File: src/rtl/wishbone_pwm_timer.sv
// PWM generator driven by a Wishbone-held configuration word.
// Shadowed duty/period/prescaler are applied only at period wrap, so writes never cause runt pulses.
module wishbone_pwm_timer (
  input  logic        wb_clk_i,
  input  logic        wb_rst_i,
  input  logic [31:0] cfg_i,
  output logic        pwm_o,
  output logic        period_tick_o,
  output logic        running_o,
  output logic [11:0] cnt_o
);

  logic        run;
  logic        s_inv;
  logic [5:0]  s_presc;
  logic [11:0] s_duty;
  logic [11:0] s_per;
  logic [5:0]  pc;
  logic [11:0] cnt;

  logic tick;
  logic wrap;
  logic raw;

  assign tick = (pc == s_presc);
  assign wrap = tick && (cnt == s_per);
  assign raw  = (cnt < s_duty);

  assign running_o = run;
  assign cnt_o     = cnt;

  always_ff @(posedge wb_clk_i or posedge wb_rst_i) begin
    if (wb_rst_i) begin
      run           <= 1'b0;
      s_inv         <= 1'b0;
      s_presc       <= '0;
      s_duty        <= '0;
      s_per         <= '0;
      pc            <= '0;
      cnt           <= '0;
      pwm_o         <= 1'b0;
      period_tick_o <= 1'b0;
    end else begin
      // EN is never shadowed: clearing it stops the timer on the very next edge.
      run <= cfg_i[31];

      if (!run || wrap) begin
        s_inv   <= cfg_i[30];
        s_presc <= cfg_i[29:24];
        s_duty  <= cfg_i[23:12];
        s_per   <= cfg_i[11:0];
      end

      if (!run) begin
        pc            <= '0;
        cnt           <= '0;
        period_tick_o <= 1'b0;
        pwm_o         <= cfg_i[30];
      end else if (!cfg_i[31]) begin
        // Disable edge: counters clear now, output still reflects the last count.
        pc            <= '0;
        cnt           <= '0;
        period_tick_o <= 1'b0;
        pwm_o         <= raw ^ s_inv;
      end else begin
        pc <= tick ? '0 : pc + 6'd1;
        if (tick) begin
          cnt <= (cnt == s_per) ? '0 : cnt + 12'd1;
        end
        period_tick_o <= wrap;
        pwm_o         <= raw ^ s_inv;
      end
    end
  end

endmodule

File: config.mk
export PLATFORM = ihp-sg13g2
export DESIGN_NAME = wishbone_pwm_timer
export DESIGN_NICKNAME = d
export VERILOG_FILES = /design/src/rtl/wishbone_pwm_timer.sv
export SDC_FILE = /design/constraint.sdc
export NUM_CORES = 1
export LEC_CHECK = 0
export BUFFER_PORTS_ARGS = -buffer_cell sg13g2_buf_2
export CORE_ASPECT_RATIO = 0.7
export CORE_MARGIN = 17
export CORE_UTILIZATION = 50
export DETAILED_ROUTE_END_ITERATION = 7
export HOLD_SLACK_MARGIN = 0.03
export PLACE_DENSITY = 0.74
export SETUP_SLACK_MARGIN = 0.02
export SYNTH_ARGS = -nofsm -noshare
export SYNTH_HDL_FRONTEND = slang
export SYNTH_SLANG_ARGS = --single-unit
File: constraint.sdc
create_clock -name wb_clk_i -period 1.6 [get_ports wb_clk_i]
set_input_delay 0 -clock wb_clk_i [delete_from_list [all_inputs] [get_ports wb_clk_i]]
set_output_delay 0 -clock wb_clk_i [all_outputs]
set_load 0.005 [all_outputs]
[Word level (Yosys, flattened, before mapping)]
Cells that the tools add are included.
Cells by class
  mux-type cells: 10
  reductions and logical operators: 3
  add/subtract/negate cells: 2
  bitwise gates (word level): 1
  equal/unequal tests: 3
  $lt $le $gt $ge: 1
Operators by type and width (number)
  $mux 12: 4
  $mux 6: 3
  $add 12x1->12 const B: 1
  $eq 12x12->1: 1
  $lt 12x12->1: 1
  $add 6x1->6 const B: 1
  $eq 6x6->1: 1
  $mux 1: 3
  $ne 3x2->1 const B: 1
  $logic_and 1x1->1: 1
  $logic_not 1->1: 1
  $logic_or 1x1->1: 1
  $xor 1x1->1: 1
Storage, ports and cells
  word-level logic and storage cells: 29
  register bits: 52
  output and inout bits: 15
  bits of input ports: 34

[Longest topological paths before layout]
Gate-level depths: netlist (run 1).
  depth in word-level cells: 5
  gate-level depth with buffers: 8
  depth with buffers taken out: 6

[Worst setup path after synthesis (run 1)]
OpenSTA, ideal clock, no wires.
  path kind: reg-to-reg
  start point: reg pc[0]
  end point: reg cnt[11], in the netlist cnt_o[11]
  path buffers: 1
  arrival time: 1.117 ns
  data required time: 1.482 ns
  period minus slack after synthesis: 1.235 ns
  setup slack: 0.365 ns
  library setup time: 0.118 ns
  cell stages (with the launch flop): 8
  cells stage by stage: dfrbpq_1 > xnor2_1 > nand4_1 > o21ai_1 > buf_2 > nand4_1 > xnor2_1 > and3_1
Between the ends
  word-level cells in the longest chain between the ends: 2
Ends and longest elaborated chain
  start, declared: RTL line 18  | logic [5:0] pc;
  start signal, assigned: RTL line 66  | pc <= tick ? '0 : pc + 6'd1;
  $eq 6x6->1: RTL line 25  | assign tick = (pc == s_presc);
  $ne 3x2->1 (no line)
  end signal, assigned: RTL line 68  | cnt <= (cnt == s_per) ? '0 : cnt + 12'd1;
  end, declared: RTL line 19  | logic [11:0] cnt;
No other way between the ends.
A chain may end at the register's enable or synchronous reset.

[Final worst setup path (run 1)]
Ends and elaborated chain as after synthesis.

==> impl_metrics.py, run 1 <==
metrics = {
    "run_status": {
        "status": "completed",
    },
    "detailed_routing": {
        "drt-initial-drc-count": 123,
        "drc": 0,
        "vias_per_cell": 5.792,
        "wl_metal2_um": 4587,
        "dr.max_layer_used": "Metal4",
        "dr_total_vias": 2091,
        "wl_metal4_um": 126,
        "drtPass1Iterations": 4,
        "metal3_length_um": 4740,
        "wl_per_cell_um": 26.19,
        "drt_wl_total_um": 9454,
        "ant_nets": 0,
    },
    "layout": {
        "drive_above_1_share": 0.1801,
        "fin_nets": 393,
        "syn_to_final_growth_pct": 25.15,
        "multiInputGateArea_um2": 2067,
        "final_util": 0.6507,
        "antenna_cells": 0,
        "fill_cells": 433,
        "regArea_um2": 2547,
    },
    "setup_path": {
        "reg2reg_depth": 7,
        "critPathCaptureType": "flip-flop",
        "r2r_slack_ns": 0.17,
        "start_kind": "flip-flop",
        "worstSetupPathType": "flip-flop to flip-flop",
        "worst_ep_required_time_ns": 1.72,
        "timing.rr.start": "pc[0]",
        "reg2reg_to": "cnt_o[11]",
        "cp_data_arrival_time_ns": 1.55,
        "critical_path.max_fanout": 6,
    },
    "synthesis": {
        "yosys_warnings": 1,
        "ys_seq_area_frac": 0.5271,
        "syn_area_per_cell_um2": 19.89,
        "synth.net_count": 277,
        "synth-seq-cells": 52,
        "synth.distinct_cells": 29,
        "syn-cell-area_um2": 4834,
        "synth_cells": 243,
    },
    "global_route": {
        "grt_overflow": 0,
        "grt.total_usage": 0.07575,
        "grt_pass1_wl_um": 15110,
        "grt_max_degree": 9,
        "antenna_found_initial": 0,
        "grt_pass1_vias": 2348,
    },
    "timing": {
        "hold_viol": 0,
        "drv_fanout": 0,
        "setup_viol": 0,
        "clock_skew_ns": 0.007291,
        "tightest_slew_ns": 0.2898,
        "slew_headroom": 0.8844,
        "rsz0062_at_grt": "false",
        "setup-tns-final_ns": 0,
        "fmax_ghz": 0.6977,
        "finalCritPeriodShare": 0.8958,
        "fin_crit_ns": 1.433,
        "maxSlewViolCount": 0,
    },
    "floorplan": {
        "die_w_um": 151.5,
        "die_height_um": 116.3,
        "start_util": 0.5199,
        "ios": 49,
        "die-area_um2": 17620,
        "row_count": 21,
        "tap_cells": 0,
        "coreArea_um2": 9297,
    },
    "place": {
        "routabilityCongestion": 0.5020,
        "dp_hpwl_um": 7277,
        "io_buffers": 48,
    },
    "hold_path": {
        "min_path_type": "input pin to asynchronous set/reset pin",
    },
    "cts": {
        "clkSinkCount": 52,
        "clock_latency_ns": 0.24,
        "cts_tree": "done",
        "ctsResizeCount": 0,
        "clock_path_buffers": 2,
        "cts_buffers": 9,
        "cts_root_buf": "buf_4",
        "path_clk_slew_ns": 0.05,
        "htreeDepth": 3,
    },
    "pwr": {
        "vdd_drop_max_mv": 7.146,
        "power.density_nw_per_um2": 430.8,
        "power_leakage_nw": 248.1,
    },
    "job": {
        "maxCapViolCount": 0,
    },
}
[cells in the final DEF (no fill, tap or decap), types with 2 or more instances in the layout]
cell type | Yosys | layout
and4_1 | 2 | 2
dfrbpq_1 | 52 | 52
nand2b_1 | 13 | 13
nand4_1 | 10 | 10
nand2_2 | 2 | 2
a221oi_1 | 2 | 2
nand3b_1 | 3 | 3
nor2_1 | 20 | 20
a21oi_1 | 4 | 4
nor2b_1 | 7 | 7
xnor2_1 | 24 | 24
buf_2 | 1 | 48
a22oi_1 | 8 | 8
buf_8 | 7 | 2
xor2_1 | 3 | 3
o21ai_1 | 15 | 15
nor3_1 | 2 | 2
and3_1 | 4 | 4
nand3_1 | 5 | 5
nand2_1 | 7 | 7
dlygate4sd3_1 | 0 | 32
buf_1 | 1 | 31
and2_1 | 8 | 8
inv_1 | 7 | 11
buf_4 | 0 | 10
mux2_1 | 31 | 31
[metal layers]
layer	up-vias	track usage
Metal1	1116	-
Metal2	953	0.1738
Metal3	22	0.1338
Metal4	0	0
Metal5	-	0
[timing repair]
item	4_1_cts	5_1_grt
setup buffers	0	0
hold buffers	32	0
endpoints found under the hold margin	33	0
[stage by stage]
stage                     setup WS, ns  power, mW  hold slack, ns  area (µm²)  instances
final                           0.1668      2.606         0.06759        6049        361
after global routing           0.05251      2.690         0.05174        6049        361
after CTS                       0.1637      2.614         0.05563        6049        361
after detailed placement        0.1778      2.087          0.1093        5374        316
after global placement          0.2441      2.081          0.1105        5374        316
after floorplan                 0.3652      2.013         0.03223        4834        243
[area by class of cell]
type                            instances  area share
Clock buffer                            9     0.02160
Clock inverter                          4    0.003599
Inverter                                7    0.006299
Multi-Input combinational cell        175      0.3416
Sequential cell                        52      0.4211
Timing Repair Buffer                  114      0.2058
[logic make-up after synthesis]
group	after synthesis	share of synthesized area
buffers and inverters	16	0.04542
multiplexers	31	0.1164
flip-flops	52	0.5271
AND/OR/NAND/NOR	87	0.1678
AO/OA/AOI/OAI	30	0.06225
XOR/XNOR	27	0.08109
[state kept, by name (all words and copies together) (netlist names)]
register       count
pc                 6
s_duty            12
pwm_o              1
s_presc            6
period_tick_o      1
s_inv              1
s_per             12
cnt_o             12
running_o          1
[cells in the mapped netlist (all sizes together)]
| master | n | area [µm²] |
|---|---|---|
| nor2 | 21 | 156.0 |
| nand2b | 13 | 117.9 |
| and3 | 4 | 50.80 |
| and2 | 8 | 72.58 |
| nand3 | 5 | 45.36 |
| nand2 | 9 | 72.58 |
| a221oi | 2 | 29.03 |
| a21o | 1 | 12.70 |
| mux2 | 31 | 562.5 |
| a22oi | 8 | 86.79 |
| nor2b | 8 | 76.20 |
| o21ai | 15 | 136.1 |
| or2 | 1 | 9.072 |
| a21oi | 4 | 36.29 |
| buf | 9 | 181.4 |
| nor3 | 3 | 34.47 |
| dfrbpq | 52 | 2547 |
| nand3b | 3 | 38.10 |
| inv | 7 | 38.10 |
| xor2 | 3 | 43.55 |
| and4 | 2 | 29.03 |
| xnor2 | 24 | 348.4 |
| nand4 | 10 | 108.9 |
[worst max-delay path, cell delays in order, from the launching register on]
cell      delay [ns]
dfrbpq_1        0.26
xnor2_1         0.12
nand4_1         0.19
buf_1           0.14
o21ai_1         0.19
nand4_1         0.18
xnor2_1         0.10
and3_1          0.14
[power by group]
| part | switching (mW) | internal, mW |
|---|---|---|
| Clock | 0.279 | 0.215 |
| Combinational | 0.0875 | 0.159 |
| Sequential | 0.0428 | 1.82 |
| Total | 0.409 | 2.20 |
[worst max path at each step]
stage	slack [ns]	startpoint	cells past startpoint	to
floorplan	0.37	pc[0]	7	cnt_o[11]
global placement	0.24	pc[0]	7	s_presc[3]
detailed placement	0.18	pc[0]	7	s_presc[0]
CTS	0.16	pc[0]	7	s_presc[0]
global route	0.05	pc[0]	7	s_presc[0]
finish	0.17	pc[0]	7	cnt_o[11]
No activity file was read; power rests on OpenSTA's default activity.
==> inputs of run 2 (changes only) <==
Settings changed: PLACE_DENSITY 0.74 to default, PLACE_DENSITY_LB_ADDON from default to 0.3.
==> impl_metrics.py, run 2 (same netlist as run 1, synthesis figures left out) <==
metrics = {
    "cts": {
        "clock_path_buffers": 2,
        "ctsResizeCount": 0,
        "clkSinkCount": 52,
        "clock_latency_ns": 0.24,
        "path_clk_slew_ns": 0.05,
        "cts_root_buf": "buf_4",
        "postCtsSetupRepairBufs": 0,
        "htreeDepth": 3,
        "cts_tree": "done",
        "hold_buffers": 32,
        "cts_buffers": 9,
    },
    "setup_path": {
        "cp_data_arrival_time_ns": 1.57,
        "critical_path.max_fanout": 8,
        "worstSetupPathType": "flip-flop to flip-flop",
        "reg2reg_to": "s_duty[5]",
        "timing.rr.start": "pc[0]",
        "reg2reg_depth": 7,
        "worst_ep_required_time_ns": 1.72,
        "start_kind": "flip-flop",
        "critPathCaptureType": "flip-flop",
        "r2r_slack_ns": 0.16,
    },
    "global_route": {
        "grt_pass1_wl_um": 15000,
        "grt_max_degree": 9,
        "antenna_found_initial": 0,
        "grt.total_usage": 0.07491,
        "grt_overflow": 0,
        "grt_pass1_vias": 2286,
    },
    "layout": {
        "fill_cells": 431,
        "fin_nets": 391,
        "final_cell_mix": "52 x dfrbpq_1, 51 x buf_2, 32 x dlygate4sd3_1",
        "fin_cells": 359,
        "drive_above_1_share": 0.1866,
        "syn_to_final_growth_pct": 24.44,
        "final_common_cell": "dfrbpq_1",
        "antenna_cells": 0,
        "final_util": 0.6470,
    },
    "job": {
        "maxCapViolCount": 0,
    },
    "floorplan": {
        "tap_cells": 0,
        "ios": 49,
        "row_count": 21,
        "die_height_um": 116.3,
        "die-area_um2": 17620,
        "coreArea_um2": 9297,
        "die_w_um": 151.5,
        "start_util": 0.5199,
    },
    "timing": {
        "slew_headroom": 0.9100,
        "tightest_slew_ns": 0.2258,
        "clock_skew_ns": 0.01020,
        "maxSlewViolCount": 0,
        "fin_ws_ns": 0.1558,
        "fin_crit_ns": 1.444,
        "setup_viol": 0,
        "hold_viol": 0,
        "setup-tns-final_ns": 0,
        "fmax_ghz": 0.6924,
        "finalCritPeriodShare": 0.9026,
        "holdWs_ns": 0.1015,
        "drv_fanout": 0,
        "rsz0062_at_grt": "false",
    },
    "place": {
        "post-place-cells": 314,
        "routabilityCongestion": 0.4997,
        "dp_hpwl_um": 6969,
        "dp_slack_ns": 0.1466,
        "io_buffers": 48,
    },
    "run_status": {
        "status": "completed",
    },
    "detailed_routing": {
        "drtPass1Iterations": 4,
        "ant_nets": 0,
        "drc": 0,
        "dr_total_vias": 2118,
        "drt_wl_total_um": 9153,
        "wl_per_cell_um": 25.50,
        "drt-initial-drc-count": 141,
        "vias_per_cell": 5.900,
    },
    "pwr": {
        "power.density_nw_per_um2": 432.2,
        "power_leakage_nw": 250.7,
        "vdd_drop_max_mv": 5.285,
    },
    "hold_path": {
        "min_path_type": "input pin to asynchronous set/reset pin",
    },
}
run 2: changes by cell type in the layout (fill, tap and decap cells not counted), sizes merged:
cell	change
buf	-2
run 2: report_power, final:
part           switching, mW  internal [mW]
sequential            0.0412           1.82
combinational         0.0843          0.157
clock                  0.279          0.215
total                  0.404           2.19
run 2: metrics by stage:
stage	total power [mW]	instance area (µm²)
floorplan	2.013	4834
global placement	2.073	5340
detailed placement	2.080	5340
CTS	2.608	6015
global route	2.685	6015
finish	2.599	6015
run 2: layout make-up:
class                      instances  area, µm²  area share
sequential                        52       2547      0.4235
clock buffer                       9      130.6     0.02172
clock inverter                     4      21.77    0.003620
timing repair buffer             112       1210      0.2012
inverter                           7      38.10    0.006335
multi-input combinational        175       2067      0.3436
run 2: how the worst max path moves through the flow:
stage                from         end  slack (ns)  cells after the start
finish              pc[0]   s_duty[5]        0.16                      7
CTS                 pc[0]   s_duty[5]        0.14                      7
global placement    pc[0]   s_duty[6]        0.20                      7
floorplan           pc[0]   cnt_o[11]        0.37                      7
global route        pc[0]  s_presc[0]        0.03                      7
detailed placement  pc[0]   s_duty[2]        0.15                      7
run 2: worst max-delay path: stages, from the launching register on:
cell      delay, ns
dfrbpq_1       0.25
xnor2_1        0.12
nand4_1        0.18
nor2_2         0.18
nand2_2        0.12
nand2_2        0.14
buf_2          0.16
mux2_1         0.18
run 2: routing by layer:
| metal | vias to the layer above | GRT usage | wire, µm |
|---|---|---|---|
| Metal5 | - | 0 | 0 |
| Metal4 | 0 | 0.0005211 | 172 |
| Metal3 | 30 | 0.1231 | 4330 |
| Metal2 | 974 | 0.1837 | 4650 |
| Metal1 | 1114 | - | - |
==> inputs of run 3 (changes only) <==
Settings changed: CORE_UTILIZATION 50 to 51, HOLD_SLACK_MARGIN 0.03 to 0.08.
Clock period 1.6 ns to 1.2 ns, I/O delays scaled along.
==> impl_metrics.py, run 3 (same netlist as run 1, synthesis figures left out) <==
metrics = {
    "run_status": {
        "status": "finished, violations left",
        "failed_checks": "negative setup slack",
    },
    "global_route": {
        "grt_pass1_wl_um": 15390,
        "grt_overflow": 0,
        "grt_pass1_vias": 2452,
        "grt.total_usage": 0.07860,
        "grt_max_degree": 9,
        "antenna_found_initial": 0,
    },
    "pwr": {
        "vdd_drop_max_mv": 6.917,
        "power.density_nw_per_um2": 537.3,
        "power_leakage_nw": 213.0,
    },
    "layout": {
        "drive_above_1_share": 0.2718,
        "multiInputGateArea_um2": 2088,
        "final_util": 0.7222,
        "fin_nets": 441,
        "final_cell_area_um2": 6632,
        "final_cell_mix": "69 x buf_2, 54 x buf_1, 38 x dfrbpq_1",
        "regArea_um2": 2573,
        "fill_cells": 397,
        "syn_to_final_growth_pct": 37.20,
        "antenna_cells": 0,
        "final_common_cell": "buf_2",
    },
    "detailed_routing": {
        "vias_per_cell": 5.512,
        "ant_nets": 0,
        "dr_total_vias": 2271,
        "drtPass1Iterations": 6,
        "wl_per_cell_um": 23.59,
        "drt-initial-drc-count": 119,
        "drc": 0,
        "drt_wl_total_um": 9719,
    },
    "place": {
        "dp_slack_ns": -0.08023,
        "dpl-instance-area_um2": 5659,
        "io_buffers": 48,
        "routabilityCongestion": 0.4912,
        "dp_hpwl_um": 7179,
    },
    "hold_path": {
        "min_path_type": "input pin to asynchronous set/reset pin",
    },
    "cts": {
        "path_clk_slew_ns": 0.05,
        "cts_tree": "done",
        "clkSinkCount": 52,
        "clock_latency_ns": 0.24,
        "cts_buffers": 9,
        "htreeDepth": 3,
        "clock_path_buffers": 2,
        "cts_root_buf": "buf_4",
    },
    "floorplan": {
        "coreArea_um2": 9183,
        "tap_cells": 0,
        "start_util": 0.5264,
        "die_w_um": 150.4,
        "ios": 49,
        "die_height_um": 115.5,
        "die-area_um2": 17360,
        "row_count": 21,
    },
    "timing": {
        "fin_crit_ns": 1.252,
        "tightest_slew_ns": 0.2296,
        "fmax_ghz": 0.7988,
        "holdWs_ns": 0.1183,
        "maxSlewViolCount": 0,
        "setup-tns-final_ns": -1.043,
        "hold_viol": 0,
        "finalCritPeriodShare": 1.043,
        "setup_viol": 34,
        "slew_headroom": 0.9084,
        "rsz0062_at_grt": "true",
        "fin_ws_ns": -0.05187,
        "drv_fanout": 0,
        "clock_skew_ns": 0.01161,
    },
    "setup_path": {
        "cp_data_arrival_time_ns": 1.38,
        "critPathCaptureType": "flip-flop",
        "start_kind": "flip-flop",
        "startpoint": "s_per[9]",
        "worst_ep_required_time_ns": 1.33,
        "critical_path.max_fanout": 8,
        "cp-endpoint": "s_per[8]",
        "r2r_slack_ns": -0.05,
        "reg2reg_to": "s_per[8]",
        "reg2reg_depth": 8,
        "timing.rr.start": "s_per[9]",
        "worstSetupPathType": "flip-flop to flip-flop",
    },
    "job": {
        "maxCapViolCount": 0,
    },
}
==> run 3: changes by cell type in the layout (fill, tap and decap cells not counted), sizes merged <==
cell and delta:
buf +53
==> run 3: routing by layer <==
layer   GRT usage  routed length (µm)  vias up
Metal1          -                   -     1219
Metal2     0.1749                4888     1007
Metal3     0.1415                4618       43
Metal4  0.0005090                 209        2
Metal5          0                   4        -
==> run 3: area by class of cell <==
type | instances | share of cell area
Sequential cell | 52 | 0.3880
Clock buffer | 12 | 0.02298
Timing Repair Buffer | 162 | 0.2651
Inverter | 7 | 0.005746
Clock inverter | 4 | 0.003283
Multi-Input combinational cell | 175 | 0.3149
==> run 3: how the worst min path moves through the flow <==
| stage | start | endpoint | slack [ns] |
|---|---|---|---|
| 6_report | wb_rst_i | s_duty[8] | 0.12 |
| 5_1_grt | wb_rst_i | s_duty[8] | 0.13 |
| 4_1_cts | wb_rst_i | s_duty[9] | 0.14 |
| 3_5_place_dp | cfg_i[31] | running_o | 0.11 |
| 3_3_place_gp | cfg_i[31] | running_o | 0.11 |
| 2_1_floorplan | cfg_i[31] | running_o | 0.03 |
==> run 3: where the power goes <==
part	switching [mW]	internal [mW]
registers	0.0515	2.44
logic	0.133	0.249
clock network	0.380	0.314
total	0.565	3.00
==> run 3: timing repair <==
item,4_1_cts,5_1_grt
hold endpoints to repair,38,0
hold buffers,32,0
cloned,0,0
resized for setup,12,25
setup buffers,7,14
pin swaps,8,14
endpoints found under the setup margin,44,45
==> run 3: critical path, stage by stage (launching register included) <==
cell	delay [ns]
dfrbpq_1	0.21
xnor2_1	0.12
nand4_1	0.18
nor3_2	0.13
nand2_2	0.09
nand2_2	0.08
buf_8	0.10
buf_1	0.08
mux2_1	0.15
==> run 3: stage by stage <==
step	instances	total power, mW
2_1_floorplan	243	2.687
3_3_place_gp	347	2.800
3_5_place_dp	347	2.815
4_1_cts	402	3.568
5_1_grt	412	3.686
6_report	412	3.563
